[config.mk]
export PLATFORM = ihp-sg13g2
export DESIGN_NAME = logic_unit_seq_flat
export DESIGN_NICKNAME = d
export VERILOG_FILES = /design/src/rtl/logic_unit_seq_if.sv /design/src/rtl/logic_unit_seq.sv /design/src/flat_wrapper.sv
export SDC_FILE = /design/constraint.sdc
export NUM_CORES = 1
export LEC_CHECK = 0
export ABC_CLOCK_PERIOD_IN_PS = 1900
export BUFFER_PORTS_ARGS = -buffer_cell sg13g2_buf_4
export CAP_MARGIN = 25
export CORE_UTILIZATION = 40
export DETAILED_ROUTE_END_ITERATION = 16
export GPL_TIMING_DRIVEN = 0
export PLACE_DENSITY_LB_ADDON = 0.3
export SLEW_MARGIN = 5
export SYNTH_ARGS = -nofsm -noshare
export SYNTH_HDL_FRONTEND = slang
export SYNTH_SLANG_ARGS = --single-unit
[constraint.sdc]
create_clock -name clk -period 1.9 [get_ports clk]
set_input_delay 0.095 -clock clk [delete_from_list [all_inputs] [get_ports clk]]
set_output_delay 0.095 -clock clk [all_outputs]
set_load 0.02 [all_outputs]
[src/rtl/logic_unit_seq_if.sv]
// Bus bundle for logic_unit_seq: start/abort request, operands and the registered result.
// Optional zflag appears only when LU_ZERO_FLAG_EN is defined.
interface logic_unit_seq_if #(
  parameter int WIDTH = 32
);
  logic             start;
  logic             abort;
  logic [2:0]       op;
  logic [WIDTH-1:0] regA;
  logic [WIDTH-1:0] regB;
  logic [WIDTH-1:0] regZ;
  logic             busy;
  logic             done;
`ifdef LU_ZERO_FLAG_EN
  logic             zflag;

  modport master (output start, abort, op, regA, regB,
                  input  regZ, busy, done, zflag);
  modport slave  (input  start, abort, op, regA, regB,
                  output regZ, busy, done, zflag);
`else
  modport master (output start, abort, op, regA, regB,
                  input  regZ, busy, done);
  modport slave  (input  start, abort, op, regA, regB,
                  output regZ, busy, done);
`endif
endinterface

[src/rtl/logic_unit_seq.sv]
// Multi-cycle bitwise logic unit: SLICE bits per cycle, LSB slice first, result held in regZ.
// Optional feature macro: LU_ZERO_FLAG_EN adds the registered zero flag output.
module logic_unit_seq #(
  parameter int WIDTH = 32,
  parameter int SLICE = 8,
  parameter int CNTW  = 3
) (
  input  logic               clk,
  input  logic               clr,
  logic_unit_seq_if.slave    bus,
  output logic [1:0]         state_dbg
);
  // Handshake: start is accepted at an edge only in IDLE or DONE; busy is high for
  // exactly N cycles in RUN; done pulses one cycle; abort acts only in RUN.
  localparam int N = WIDTH / SLICE;
  localparam logic [CNTW-1:0] LAST = CNTW'(N - 1);

  typedef enum logic [1:0] {S_IDLE = 2'd0, S_RUN = 2'd1, S_DONE = 2'd2} state_t;

  state_t           state_q, state_d;
  logic [CNTW-1:0]  cnt_q, cnt_d;
  logic [WIDTH-1:0] a_q, a_d, b_q, b_d, z_q, z_d;
  logic [2:0]       op_q, op_d;
  logic [WIDTH-1:0] f_word;
  int               base;
`ifdef LU_ZERO_FLAG_EN
  logic             zflag_q, zflag_d;
`endif

  function automatic logic [WIDTH-1:0] logic_fn(input logic [2:0] sel,
                                                input logic [WIDTH-1:0] a,
                                                input logic [WIDTH-1:0] b);
    case (sel)
      3'b000:  logic_fn = a & b;
      3'b001:  logic_fn = a | b;
      3'b010:  logic_fn = a ^ b;
      3'b011:  logic_fn = ~(a | b);
      3'b100:  logic_fn = ~a;
      3'b101:  logic_fn = a & ~b;
      3'b110:  logic_fn = ~(a & b);
      default: logic_fn = ~(a ^ b);
    endcase
  endfunction

  // Whole-word function of the latched operands; only the current slice is committed.
  assign f_word = logic_fn(op_q, a_q, b_q);
  assign base   = int'(cnt_q) * SLICE;

  always_comb begin
    state_d = state_q;
    cnt_d   = cnt_q;
    a_d     = a_q;
    b_d     = b_q;
    op_d    = op_q;
    z_d     = z_q;
`ifdef LU_ZERO_FLAG_EN
    zflag_d = zflag_q;
`endif
    case (state_q)
      S_RUN: begin
        if (bus.abort) begin
          state_d = S_IDLE;
          cnt_d   = '0;
          z_d     = '0;
`ifdef LU_ZERO_FLAG_EN
          zflag_d = 1'b0;
`endif
        end else begin
          z_d[base +: SLICE] = f_word[base +: SLICE];
          if (cnt_q == LAST) begin
            state_d = S_DONE;
            cnt_d   = '0;
`ifdef LU_ZERO_FLAG_EN
            zflag_d = (z_d == '0);
`endif
          end else begin
            cnt_d = cnt_q + 1'b1;
          end
        end
      end
      default: begin
        // IDLE and DONE share the accept path; DONE otherwise falls back to IDLE.
        if (bus.start) begin
          state_d = S_RUN;
          cnt_d   = '0;
          a_d     = bus.regA;
          b_d     = bus.regB;
          op_d    = bus.op;
          z_d     = '0;
`ifdef LU_ZERO_FLAG_EN
          zflag_d = 1'b0;
`endif
        end else begin
          state_d = S_IDLE;
        end
      end
    endcase
  end

  always_ff @(posedge clk or negedge clr) begin
    if (!clr) begin
      state_q <= S_IDLE;
      cnt_q   <= '0;
      a_q     <= '0;
      b_q     <= '0;
      op_q    <= '0;
      z_q     <= '0;
`ifdef LU_ZERO_FLAG_EN
      zflag_q <= 1'b0;
`endif
    end else begin
      state_q <= state_d;
      cnt_q   <= cnt_d;
      a_q     <= a_d;
      b_q     <= b_d;
      op_q    <= op_d;
      z_q     <= z_d;
`ifdef LU_ZERO_FLAG_EN
      zflag_q <= zflag_d;
`endif
    end
  end

  assign bus.regZ  = z_q;
  assign bus.busy  = (state_q == S_RUN);
  assign bus.done  = (state_q == S_DONE);
  assign state_dbg = state_q;
`ifdef LU_ZERO_FLAG_EN
  assign bus.zflag = zflag_q;
`endif
endmodule
[src/flat_wrapper.sv]
// flat-port wrapper written by rule: the top's interface ports become plain ports
module logic_unit_seq_flat 
#(
  parameter int WIDTH = 32,
  parameter int SLICE = 8,
  parameter int CNTW  = 3
)
  (clk, clr, state_dbg, bus_start, bus_abort, bus_op, bus_regA, bus_regB, bus_regZ, bus_busy, bus_done);
  logic_unit_seq_if #(.WIDTH(WIDTH)) bus_i ();
  input  logic clk;
  input  logic clr;
  output logic [1:0] state_dbg;
  input wire logic [$bits(bus_i.start)-1:0] bus_start;
  input wire logic [$bits(bus_i.abort)-1:0] bus_abort;
  input wire logic [$bits(bus_i.op)-1:0] bus_op;
  input wire logic [$bits(bus_i.regA)-1:0] bus_regA;
  input wire logic [$bits(bus_i.regB)-1:0] bus_regB;
  output wire logic [$bits(bus_i.regZ)-1:0] bus_regZ;
  output wire logic [$bits(bus_i.busy)-1:0] bus_busy;
  output wire logic [$bits(bus_i.done)-1:0] bus_done;
  assign bus_i.start = bus_start;
  assign bus_i.abort = bus_abort;
  assign bus_i.op = bus_op;
  assign bus_i.regA = bus_regA;
  assign bus_i.regB = bus_regB;
  assign bus_regZ = bus_i.regZ;
  assign bus_busy = bus_i.busy;
  assign bus_done = bus_i.done;
  logic_unit_seq #(.WIDTH(WIDTH), .SLICE(SLICE), .CNTW(CNTW)) u_core (.clk(clk), .clr(clr), .bus(bus_i), .state_dbg(state_dbg));
endmodule
==> results.rst, run 1 <==
.. list-table::
   :header-rows: 1

   * - Metric
     - Value
   * - Outcome
     - finished, violations left
   * - Violated checks
     - max-fanout violations
   * - Portion of the clock cycle consumed by the worst path in the final layout
     - 92.32%
   * - Worst clock skew
     - between 7 and 8 ps
   * - Final Slew Violations
     - 0
   * - Critical path required time
     - around 2100 ps
   * - Area of the core
     - between 0.02 and 0.03 mm^2
   * - Power Total
     - roughly 8.3 mW
   * - Origin of the worst min-delay path
     - bus_start
   * - CTS tree
     - done
   * - Vias in the first global route
     - 5,687
   * - Worst Hold Class
     - primary input to flip-flop
   * - LEAKAGE
     - just under 900 nW
   * - Metal3 wire length
     - approximately 13,000 um
   * - Length of routed Metal4 wiring
     - about 1500 um
   * - Initial antenna violation count
     - 0
   * - Setup Viol. Count Final
     - 0
   * - Per-cell routed wire length
     - between 30 and 40 um
   * - Transition time at the pin with the least slew margin
     - 470.4 ps
   * - Type of destination of the critical path
     - flip-flop
   * - Start-to-end type of the worst setup path
     - flip-flop to flip-flop
   * - # port buffers
     - about 110
   * - Dominant cells by area after synthesis
     - dfrbpq_1, mux2_1, mux4_1, o21ai_1, a22oi_1
   * - Slowest cell on the critical path
     - buf_1
   * - Signed area change from the synthesized netlist to the final layout
     - 35.07%
   * - Yosys top cell area share
     - 46.26%
   * - Ordered cell list for the critical path
     - buf_8, nor2b_1, buf_4, buf_1, buf_4, buf_1, nand2_1, a22oi_1, nand4_1, buf_4, o21ai_1
   * - DR vias
     - 5,419
   * - Buffer type at the clock tree root
     - buf_8
   * - Via density
     - approximately 6.5
   * - Peak ir drop on the vdd network
     - between 9 and 10 mV
   * - Final net count
     - roughly 900
   * - Final count of hold timing violations
     - 0
   * - Post-route DRC violation count
     - 0
   * - Well-Tap Cells
     - 0
   * - Global router's overall resource usage
     - a little under a tenth
   * - Bufs on Longest Clock Path
     - 2
   * - Area of the mapped netlist
     - around 0.011 mm^2
   * - Path depth of the worst reg2reg path
     - 11
   * - Flop2flop setup slack
     - between 100 and 150 ps
   * - Detailed-route wire length
     - between 20,000 and 30,000 um
   * - Shortest period the worst path allows
     - about 1800 ps
   * - I/O pin cnt
     - about 110
   * - Final core utilization
     - 55.27%
   * - Sink count of the clock tree
     - about 100
   * - Reg-to-reg endpoint
     - u_core.bus.regZ[2]
   * - Count of routing violations after the opening detailed-route iteration
     - between 300 and 400
   * - Final weighted congestion in routability-driven placement
     - about 0.54
   * - Total of max-cap violations
     - 0
   * - DPL Wire Length
     - approximately 22,000 um
   * - N_diodes
     - 0
   * - Share of layout cells above drive strength 1
     - a little over a fifth
   * - Metal2 WL
     - 13,670 um
   * - Starting utilization of the core area
     - about two fifths
   * - Post-route non-filler standard cell count
     - ~840
   * - Most numerous cell in the Yosys netlist
     - dfrbpq_1
   * - Dominant cell type by area after synthesis
     - dfrbpq_1
   * - Placed cell count
     - 737
   * - Total power density per cell area
     - approximately 560 mW/mm^2
   * - Insertion delay to the later sink of the worst-skew pair
     - around 300 ps
   * - Floorplan die area
     - between 0.04 and 0.05 mm^2
   * - Most Frequent Cell on Critical Path
     - buf_4
   * - Residual antenna-violating net count after detailed routing
     - 0
   * - Overall overflow remaining after global route
     - 0
   * - Setup repair after global routing missed its margin
     - false
   * - CP Launch Type
     - flip-flop
   * - Worst-case headroom to the max-slew limit
     - about four fifths
   * - Worst hold path cell count
     - 3
   * - Combined buffer and inverter count along the critical path
     - 6
   * - Portion of the post-synthesis area used by sequential elements
     - 46.26%
   * - Pins over their fanout limit
     - 1
   * - Largest stage delay on the critical path
     - 210 ps
   * - Most used flip-flop cell after synthesis
     - dfrbpq_1
   * - Maximum number of pins on one net before global-route repair
     - 17
   * - Placement row count
     - between 40 and 50
   * - Endpoint with the worst hold slack
     - u_core.cnt_q[0]
   * - Largest driver fanout on the critical path
     - 8
   * - Total nets after synthesis
     - between 600 and 700
   * - Vert. Die Dim
     - roughly 200 um
   * - Synth cell count leaders
     - dfrbpq_1, mux2_1, o21ai_1
   * - Number of CTS-inserted buffers
     - 17
   * - First-pass detailed-route iteration total
     - 4
   * - Dominant delay contributor by cell family on the critical path
     - buffers and inverters
   * - Synth unique cells
     - 32
   * - Startpoint of the lowest-slack register-to-register path
     - u_core.op_q[2]
   * - Mean instance size in the synthesized netlist
     - ~19 um^2
   * - Critical path arrival
     - ~1900 ps
   * - Number of synthesized register bits
     - roughly 100
   * - Global-route wire length before repair
     - around 42,000 um
   * - Total of warnings raised by yosys
     - 1
   * - Cells after Synth
     - 588
   * - Deepest level of the CTS H-tree
     - 4
   * - Register clock-pin slew on the reported worst setup and hold paths
     - about 30 ps
   * - Die Width
     - 200.9 um
   * - Max Clock Freq
     - between 500 and 600 MHz
-- layout by cell type (no fill, tap or decap), drive strengths merged --
| cell type | instances |
|---|---|
| mux2 | 70 |
| a221oi | 4 |
| nand4 | 9 |
| nor4 | 2 |
| mux4 | 16 |
| dlygate4sd3 | 67 |
| nand3 | 4 |
| or4 | 4 |
| buf | 230 |
| nand2 | 18 |
| a21oi | 4 |
| and2 | 34 |
| and4 | 1 |
| or2 | 4 |
| nand2b | 24 |
| nand3b | 13 |
| nor2b | 9 |
| xor2 | 20 |
| o21ai | 61 |
| xnor2 | 8 |
| nor3 | 21 |
| nor2 | 45 |
| dfrbpq | 104 |
| a21o | 1 |
| inv | 14 |
| a22oi | 50 |
-- worst max-delay path by stage --
stage | startpoint | end | slack, ps | cells after the start
floorplan | u_core.state_dbg[1] | u_core.bus.regZ[17] | 710 | 9
global placement | u_core.op_q[0] | u_core.bus.regZ[20] | 390 | 6
detailed placement | u_core.cnt_q[0] | u_core.bus.regZ[20] | -60 | 10
CTS | u_core.cnt_q[1] | u_core.bus.regZ[25] | 40 | 9
global route | u_core.op_q[0] | u_core.bus.regZ[9] | 50 | 7
finish | u_core.op_q[2] | u_core.bus.regZ[2] | 150 | 11
-- cells by family (layout without fill, tap and decap cells) --
family	after synthesis	after routing	synth area share (%)
xor gates and xnor gates	28	28	3.690
buffers and inverters	62	311	6.540
and+or+nand+nor	188	188	15.47
AOI/OAI and AO/OA	120	120	10.97
muxes	86	86	17.07
DFF	104	104	46.26
-- worst reg2reg max path: cells and delay by family, from the launching register on --
kind	cells	stage delay (ps)
compound gates	2	210
simple gates	3	330
buf+inv	6	900
flops	1	190
-- stage by stage --
step / instance area, um^2 / TNS (ps) / setup slack, ps / hold WS (ps)
2_1_floorplan: 11020 / 0 / 714.6 / 192.0
3_3_place_gp: 12550 / 0 / 391.9 / 289.3
3_5_place_dp: 12870 / -431.9 / -61.89 / 290.0
4_1_cts: 14820 / 0 / 41.13 / 58.58
5_1_grt: 14880 / 0 / 47.44 / 43.57
6_report: 14880 / 0 / 145.8 / 69.69
-- what timing repair did --
action,CTS,global route
endpoints found under the setup margin,27,38
pin swaps,3,2
resized for setup,1,6
hold buffers,67,0
gates cloned,0,0
endpoints found under the hold margin,67,0
setup buffers,5,3
-- state kept, by name, indices dropped and copies added, names as in the netlist --
name              count
u_core.op_q           3
u_core.bus.regZ      32
u_core.state_dbg      2
u_core.b_q           32
u_core.cnt_q          3
u_core.a_q           32
-- metal layers --
metal,share of wire [%],vias to the layer above,global-route usage (%)
Metal3,46,195,15.22
Metal5,0,-,0
Metal4,5.4,0,0.6748
Metal1,-,2699,-
Metal2,49,2525,22.01
-- cell type report --
class / instances / area (um^2)
Sequential cell: 104 / 5095
Fill cell: 1403 / 12040
Inverter: 6 / 32.66
Clock buffer: 17 / 749.3
Multi-Input combinational cell: 422 / 5206
Buffer: 56 / 687.7
Clock inverter: 8 / 43.55
Timing Repair Buffer: 224 / 3065
-- power breakdown --
group          internal, mW  total, mW  switching, mW
clock                  1.27       1.91          0.640
combinational          1.34       2.58           1.24
sequential             3.57       3.85          0.283
total                  6.18       8.34           2.17
Note: power is estimated with default switching activity, not from simulation.
==> run 2: changes to the inputs <==
ABC_AREA = 1   (was not set)
==> run 2 against run 1 <==
  * The flow still finishes with violations (max-fanout violations)
  * Core utilization decreased by 0.39 points
  * Combinational power increased by 47%
  * Non-clock buffer count decreased by 15
  * Worst hold slack improved by 8.5 ps
  * Critical path type unchanged
  * Highest routed layer unchanged
==> results.rst, run 2 <==
.. list-table::
   :header-rows: 1

   * - Metric
     - Value
   * - Dominant cell type by area after synthesis
     - dfrbpq_1
   * - Reg-to-reg endpoint
     - u_core.bus.regZ[4]
   * - Buffer type at the clock tree root
     - buf_8
   * - Register clock-pin slew on the reported worst setup and hold paths
     - 30 ps (about the same)
   * - Starting utilization of the core area
     - 41.27% (+0.34 points)
   * - Post-route non-filler standard cell count
     - 1,148 (+37%)
   * - Critical path required time
     - 2070 ps (about the same)
   * - Total power density per cell area
     - 622.9 mW/mm^2 (+11%)
   * - Signed area change from the synthesized netlist to the final layout
     - 33.00%
   * - Area of the core
     - 0.02842 mm^2 (+5.6%)
   * - Leading cell types in the layout, fill and taps excluded
     - nand2_1, nor2_1, buf_4, dfrbpq_1
   * - Setup TNS
     - 0 ps (unchanged)
   * - Cells after Synth
     - 895 (+52%)
   * - Deepest level of the CTS H-tree
     - 4 (unchanged)
   * - Die Width
     - 206.2 um (+2.6%)
   * - Global-route wire length before repair
     - 45,880 um (+10%)
   * - Worst-case headroom to the max-slew limit
     - 85.35% (+4.1 points)
   * - Most common library cell in the layout ignoring fill and taps
     - nand2_1
   * - Yosys top cell area share
     - 43.44% (-2.8 points)
   * - Via density
     - 5.518 (-15%)
   * - DPL Wire Length
     - 24,150 um (+11%)
   * - Main combinational cell family by area after synthesis
     - simple AND/OR/NAND/NOR gates
   * - Bufs on Longest Clock Path
     - 2 (unchanged)
   * - Transition time at the pin with the least slew margin
     - 367.2 ps (-103.2 ps)
   * - Final Slew Violations
     - 0 (unchanged)
   * - Largest driver fanout on the critical path
     - 8 (unchanged)
   * - # port buffers
     - 106 (unchanged)
   * - Violated checks
     - max-fanout violations
   * - Vert. Die Dim
     - 206.2 um (+2.6%)
   * - Type of destination of the critical path
     - flip-flop
   * - Synthesized-area fraction occupied by and/or/nand/nor cells
     - 37.36% (+22 points)
   * - Power Total
     - 9.717 mW (+16%)
   * - N_diodes
     - 0 (unchanged)
   * - Flop2flop setup slack
     - 170 ps (+20 ps)
   * - Post-route DRC violation count
     - 0 (unchanged)
   * - Share of layout cells above drive strength 1
     - 23.52% (+1.9 points)
   * - Sink count of the clock tree
     - 104 (unchanged)
   * - Total of max-cap violations
     - 0 (unchanged)
   * - Per-cell routed wire length
     - 26.43 um (-21%)
   * - DR vias
     - 6,335 (+17%)
   * - Pins over their fanout limit
     - 1 (unchanged)
   * - Number of synthesized register bits
     - 104 (unchanged)
   * - Floorplan die area
     - 0.04253 mm^2 (+5.3%)
   * - Dominant cells by area after synthesis
     - dfrbpq_1, nand2_1, nor2_1, a21oi_1, nand2_2
   * - Residual antenna-violating net count after detailed routing
     - 0 (unchanged)
   * - Area of the mapped netlist
     - 0.01173 mm^2 (+6.5%)
   * - I/O pin cnt
     - 107 (unchanged)
   * - Multiplexer area fraction after synthesis
     - 0.4641% (-17 points)
   * - Synth cell count leaders
     - nand2_1, nor2_1, dfrbpq_1
   * - Maximum number of pins on one net before global-route repair
     - 17 (unchanged)
   * - Total nets after synthesis
     - 966 (+47%)
   * - Synth unique cells
     - 23 (-28%)
   * - Placement row count
     - 44 (+2.3%)
   * - Worst clock skew
     - 14.95 ps (+7.729 ps)
   * - Portion of the post-synthesis area used by sequential elements
     - 43.44% (-2.8 points)
   * - Portion of the clock cycle consumed by the worst path in the final layout
     - 91.20% (-1.1 points)
   * - Startpoint of the lowest-slack register-to-register path
     - u_core.cnt_q[0]
   * - CP Launch Type
     - flip-flop
   * - Final weighted congestion in routability-driven placement
     - 0.4880 (-10%)
   * - Most numerous cell in the Yosys netlist
     - nand2_1
   * - Detailed-route wire length
     - 30,340 um (+8.8%)
   * - Outcome
     - finished, violations left
   * - Origin of the worst min-delay path
     - bus_abort
   * - Endpoint with the worst hold slack
     - u_core.cnt_q[0]
   * - Max Clock Freq
     - 577.1 MHz (+1.2%)
   * - Worst hold path cell count
     - 4 (+1)
   * - Global router's overall resource usage
     - 9.798% (+0.50 points)
   * - Overall overflow remaining after global route
     - 0 (unchanged)
   * - Critical path arrival
     - 1900 ps (-20 ps)
   * - Path depth of the worst reg2reg path
     - 15 (+4)
   * - Total of warnings raised by yosys
     - 1 (unchanged)
   * - Well-Tap Cells
     - 0 (unchanged)
   * - Synthesized-area fraction occupied by ao, oa, aoi and oai cells
     - 9.251% (-1.7 points)
   * - Start-to-end type of the worst setup path
     - flip-flop to flip-flop
   * - XOR/XNOR share of the synthesized area
     - 0% (-3.7 points)
   * - Setup Viol. Count Final
     - 0 (unchanged)
   * - Mean instance size in the synthesized netlist
     - 13.10 um^2 (-30%)
   * - Insertion delay to the later sink of the worst-skew pair
     - 310 ps (about the same)
   * - Vias in the first global route
     - 6,486 (+14%)
   * - Final net count
     - 1,213 (+34%)
   * - Peak ir drop on the vdd network
     - 18.14 mV (+84%)
   * - Most used flip-flop cell after synthesis
     - dfrbpq_1
   * - Shortest period the worst path allows
     - 1733 ps (-21.36 ps)
   * - Worst Hold Class
     - primary input to flip-flop
   * - Initial antenna violation count
     - 0 (unchanged)
   * - Count of routing violations after the opening detailed-route iteration
     - 364 (-1.6%)
   * - First-pass detailed-route iteration total
     - 5 (+1)
   * - Placed cell count
     - 1,053 (+43%)
   * - Number of CTS-inserted buffers
     - 17 (unchanged)
   * - Final count of hold timing violations
     - 0 (unchanged)
   * - CTS tree
     - done
   * - LEAKAGE
     - 920.6 nW (+3.5%)
   * - Setup repair after global routing missed its margin
     - false
## run 2: cell count changes after synthesis, moves of 26 or more
cell,change
a21oi_1,+93
a22oi_1,-50
and2_1,-34
inv_1,+82
mux2_1,-67
nand2_1,+232
nand2_2,+76
nor2_1,+121
nor2_2,+26
o21ai_1,-42
## run 2: final cells by class
class,instances,area [um^2]
Buffer,37,615.1
Clock buffer,17,749.3
Clock inverter,8,43.55
Fill cell,1625,12820
Inverter,90,497.1
Multi-Input combinational cell,664,5521
Sequential cell,104,5095
Timing Repair Buffer,228,3077
## run 2: worst max-delay path by stage
| stage | startpoint | endpoint | depth (start not counted) |
|---|---|---|---|
| finish | u_core.cnt_q[0] | u_core.bus.regZ[4] | 15 |
| global route | u_core.cnt_q[1] | u_core.bus.regZ[20] | 15 |
| CTS | u_core.cnt_q[0] | u_core.bus.regZ[20] | 15 |
| detailed placement | u_core.cnt_q[0] | u_core.bus.regZ[15] | 15 |
| global placement | u_core.cnt_q[0] | u_core.bus.regZ[29] | 13 |
| floorplan | u_core.cnt_q[0] | u_core.bus.regZ[23] | 12 |
## run 2: kinds of logic after synthesis
kind of cell / count (synthesis)
flops: 104
mux: 3
buf+inv: 127
compound gates: 118
simple gates: 543
## run 2: where the power goes
part | total, mW | internal [mW] | switching, mW
Clock | 1.93 | 1.28 | 0.658
Combinational | 3.78 | 1.48 | 2.30
Sequential | 4.00 | 3.77 | 0.230
Total | 9.72 | 6.53 | 3.19
## run 2: metal layers
| layer | vias up | part of all wire [%] | global-route usage (%) | wire, um |
|---|---|---|---|---|
| Metal5 | - | 0 | 0 | 0 |
| Metal4 | 0 | 3.9 | 0.3027 | 1187 |
| Metal3 | 142 | 45 | 15.89 | 13770 |
| Metal2 | 2864 | 51 | 23.81 | 15380 |
| Metal1 | 3329 | - | - | - |
## run 2: stage by stage
stage	setup WS [ps]	utilization (%)	hold slack (ps)	cell area [um^2]
2_1_floorplan	765.4	-	192.0	11730
3_3_place_gp	497.5	46.68	275.3	13270
3_5_place_dp	-142.1	48.01	274.6	13640
4_1_cts	42.01	54.69	21.23	15540
5_1_grt	23.60	54.88	41.37	15600
6_report	167.2	54.88	78.21	15600
## run 2: critical path, cell delays in order, from the launching register on
cell      delay, ps
dfrbpq_1        240
nand2_1          90
buf_8            90
buf_2           130
buf_8           100
buf_2           120
buf_4           130
buf_4           120
a21oi_1          40
nand2_1          70
nand2_2          70
nor2_2           50
nor2_1           40
nor2_2          170
nand2_1          80
o21ai_1          50
## run 2: repair_timing
action | 4_1_cts | 5_1_grt
setup endpoints to repair | 27 | 28
hold endpoints to repair | 66 | 1
resized for setup | 2 | 3
hold buffers | 66 | 1
setup buffers | 1 | 2
pin swaps | 1 | 2
==> run 3: changes to the inputs <==
CORE_UTILIZATION = 50   (was 40)
==> run 3 against run 2 <==
  * The flow still finishes with violations (max-fanout violations)
  * Critical path depth did not move
  * Worst hold slack got worse by 50 ps
  * Via count rose by 1.7%
  * Global-route usage rose by 1.4 points
  * Core utilization rose by 12 points
  * Sequential share of layout area rose by 0.15 points
  * Largest cell class unchanged
==> results.rst, run 3 (synthesis gave the netlist of run 2 again) <==
.. list-table::
   :header-rows: 1

   * - Metric
     - Value
   * - Critical path required time
     - 2090 ps (+20 ps)
   * - Detailed-route wire length
     - 29,430 um (-3.0%)
   * - Starting utilization of the core area
     - 50.82% (+9.6 points)
   * - Global-route wire length before repair
     - 44,880 um (-2.2%)
   * - Most common library cell in the layout ignoring fill and taps
     - nand2_1
   * - Via density
     - 5.633 (+2.1%)
   * - Slowest cell on the critical path
     - dfrbpq_1
   * - Deepest level of the CTS H-tree
     - 4 (unchanged)
   * - Share of layout cells above drive strength 1
     - 23.43% (-0.093 points)
   * - Vias in the first global route
     - 6,530 (+0.68%)
   * - Area of the core
     - 0.02308 mm^2 (-19%)
   * - DP Area
     - 0.01364 mm^2 (about the same)
   * - Setup Viol. Count Final
     - 0 (unchanged)
   * - Number of CTS-inserted buffers
     - 17 (unchanged)
   * - Final net count
     - 1,209 (-0.33%)
   * - Buffer type at the clock tree root
     - buf_8
   * - Sink count of the clock tree
     - 104 (unchanged)
   * - Leading cell types in the layout, fill and taps excluded
     - nand2_1, nor2_1, buf_4, dfrbpq_1
   * - Total of max-cap violations
     - 0 (unchanged)
   * - # port buffers
     - 106 (unchanged)
   * - Start-to-end type of the worst setup path
     - flip-flop to flip-flop
   * - Outcome
     - finished, violations left
   * - Bufs on Longest Clock Path
     - 2 (unchanged)
   * - Residual antenna-violating net count after detailed routing
     - 0 (unchanged)
   * - I/O pin cnt
     - 107 (unchanged)
   * - Violated checks
     - max-fanout violations
   * - Final count of hold timing violations
     - 0 (unchanged)
   * - CP Launch Type
     - flip-flop
   * - Shortest period the worst path allows
     - 1713 ps (-20.14 ps)
   * - Insertion delay to the later sink of the worst-skew pair
     - 310 ps (about the same)
   * - Largest stage delay on the critical path
     - 240 ps (about the same)
   * - Initial antenna violation count
     - 0 (unchanged)
   * - LEAKAGE
     - 600.0 nW (-35%)
   * - Combined buffer and inverter count along the critical path
     - 6 (unchanged)
   * - DPL Wire Length
     - 22,880 um (-5.3%)
   * - Global router's overall resource usage
     - 11.22% (+1.4 points)
   * - Area of the multi-input gates
     - 0.005521 mm^2 (unchanged)
   * - Ordered cell list for the critical path
     - nand2_1, buf_8, buf_2, buf_8, buf_2, buf_4, buf_2, a21oi_1, nand2_2, nand2_2, nor2_1, nor2_1, nor2_2, nand3_1, nand2_1
   * - Per-cell routed wire length
     - 25.72 um (-2.7%)
   * - Layout filler cell count
     - 1,146 (-29%)
   * - Final weighted congestion in routability-driven placement
     - 0.5288 (+8.4%)
   * - Count of routing violations after the opening detailed-route iteration
     - 538 (+48%)
   * - CTS tree
     - done
   * - Register clock-pin slew on the reported worst setup and hold paths
     - 30 ps (about the same)
   * - Peak ir drop on the vdd network
     - 12.67 mV (-30%)
   * - Worst Hold Class
     - primary input to flip-flop
   * - Placement row count
     - 40 (-9.1%)
   * - Worst-case headroom to the max-slew limit
     - 86.13% (+0.77 points)
   * - First-pass detailed-route iteration total
     - 5 (unchanged)
   * - Worst clock skew
     - 22.16 ps (+7.213 ps)
   * - Most Frequent Cell on Critical Path
     - buf_2
   * - N_diodes
     - 0 (unchanged)
   * - Overall overflow remaining after global route
     - 0 (unchanged)
   * - Cell area after layout
     - 0.01553 mm^2 (-0.45%)
   * - Dominant delay contributor by cell family on the critical path
     - buffers and inverters
   * - DR vias
     - 6,444 (+1.7%)
   * - Portion of the clock cycle consumed by the worst path in the final layout
     - 90.14% (-1.1 points)
   * - Max Clock Freq
     - 583.9 MHz (+1.2%)
   * - Type of destination of the critical path
     - flip-flop
   * - Largest driver fanout on the critical path
     - 8 (unchanged)
   * - Transition time at the pin with the least slew margin
     - 347.8 ps (-19.41 ps)
   * - Post-route DRC violation count
     - 0 (unchanged)
   * - Floorplan die area
     - 0.03540 mm^2 (-17%)
   * - Well-Tap Cells
     - 0 (unchanged)
   * - Vert. Die Dim
     - 188.2 um (-8.8%)
   * - Setup repair after global routing missed its margin
     - false
   * - Flop2flop setup slack
     - 190 ps (+20 ps)
   * - Final Slew Violations
     - 0 (unchanged)
   * - Final core utilization
     - 67.28% (+12 points)
   * - Critical path arrival
     - 1900 ps (about the same)
   * - Maximum number of pins on one net before global-route repair
     - 17 (unchanged)
   * - Signed area change from the synthesized netlist to the final layout
     - 32.39%
   * - Die Width
     - 188.2 um (-8.8%)
   * - Pins over their fanout limit
     - 1 (unchanged)
   * - Storage cell area
     - 0.005095 mm^2 (unchanged)
   * - Total power density per cell area
     - 624.0 mW/mm^2 (+0.16%)
[run 3: changes by cell type in the layout (fill, tap and decap cells not counted)]
cell | previous run | this run
buf_4 | 113 | 112
buf_8 | 11 | 10
dlygate4sd3_1 | 67 | 65
[run 3: worst min-delay path: stages]
cell and delay (ps):
buf_4 60, nor2_1 50, a21oi_1 50
[run 3: path summary, 6_finish.rpt]
path / startpoint / to / cells after the start
setup / recovery: u_core.cnt_q[0] / u_core.bus.regZ[31] / 15
hold / removal: bus_regB[16] / u_core.b_q[16] / 3
setup reg to reg: u_core.cnt_q[0] / u_core.bus.regZ[31] / 15
hold reg to reg: u_core.bus.regZ[9] / u_core.bus.regZ[9] / 2
max in group asynchronous: clr / u_core.bus.regZ[21] / 4
min in group asynchronous: clr / u_core.a_q[19] / 2
[run 3: power breakdown]
| part | internal [mW] | switching, mW | total (mW) |
|---|---|---|---|
| Clock | 1.27 | 0.669 | 1.94 |
| Sequential | 3.77 | 0.235 | 4.01 |
| Combinational | 1.45 | 2.28 | 3.74 |
| Total | 6.50 | 3.19 | 9.69 |
[run 3: cell type report]
| type | instances | share of cell area, % |
|---|---|---|
| multi-input cells | 664 | 35.56 |
| flip-flops and latches | 104 | 32.81 |
| repair buffers | 224 | 19.36 |
| clock buffers | 17 | 4.826 |
| plain buffers | 37 | 3.961 |
| inverters | 90 | 3.202 |
| clock inverters | 8 | 0.2804 |
[run 3: per-stage QoR]
step	instances	power (mW)	setup WS, ps	setup TNS (ps)	hold slack [ps]
after floorplan	895	6.338	765.4	0	192.0
after global placement	1001	7.399	493.1	0	275.2
after detailed placement	1052	7.572	-15.65	-50.57	275.2
after CTS	1143	9.666	44.22	0	4.764
after global routing	1144	10.20	37.34	0	26.74
final	1144	9.689	187.3	0	28.19
[run 3: what timing repair did]
action	CTS	global route
hold buffers	65	0
endpoints found under the hold margin	65	0
gates cloned	0	0
setup buffers	1	0
endpoints found under the setup margin	8	27
pin swaps	2	2
resized for setup	1	2
[run 3: metal layers]
| metal | GRT usage (%) | wire length, um |
|---|---|---|
| Metal2 | 27.79 | 14830 |
| Metal5 | 0 | 88 |
| Metal3 | 17.68 | 13030 |
| Metal4 | 0.5907 | 1480 |
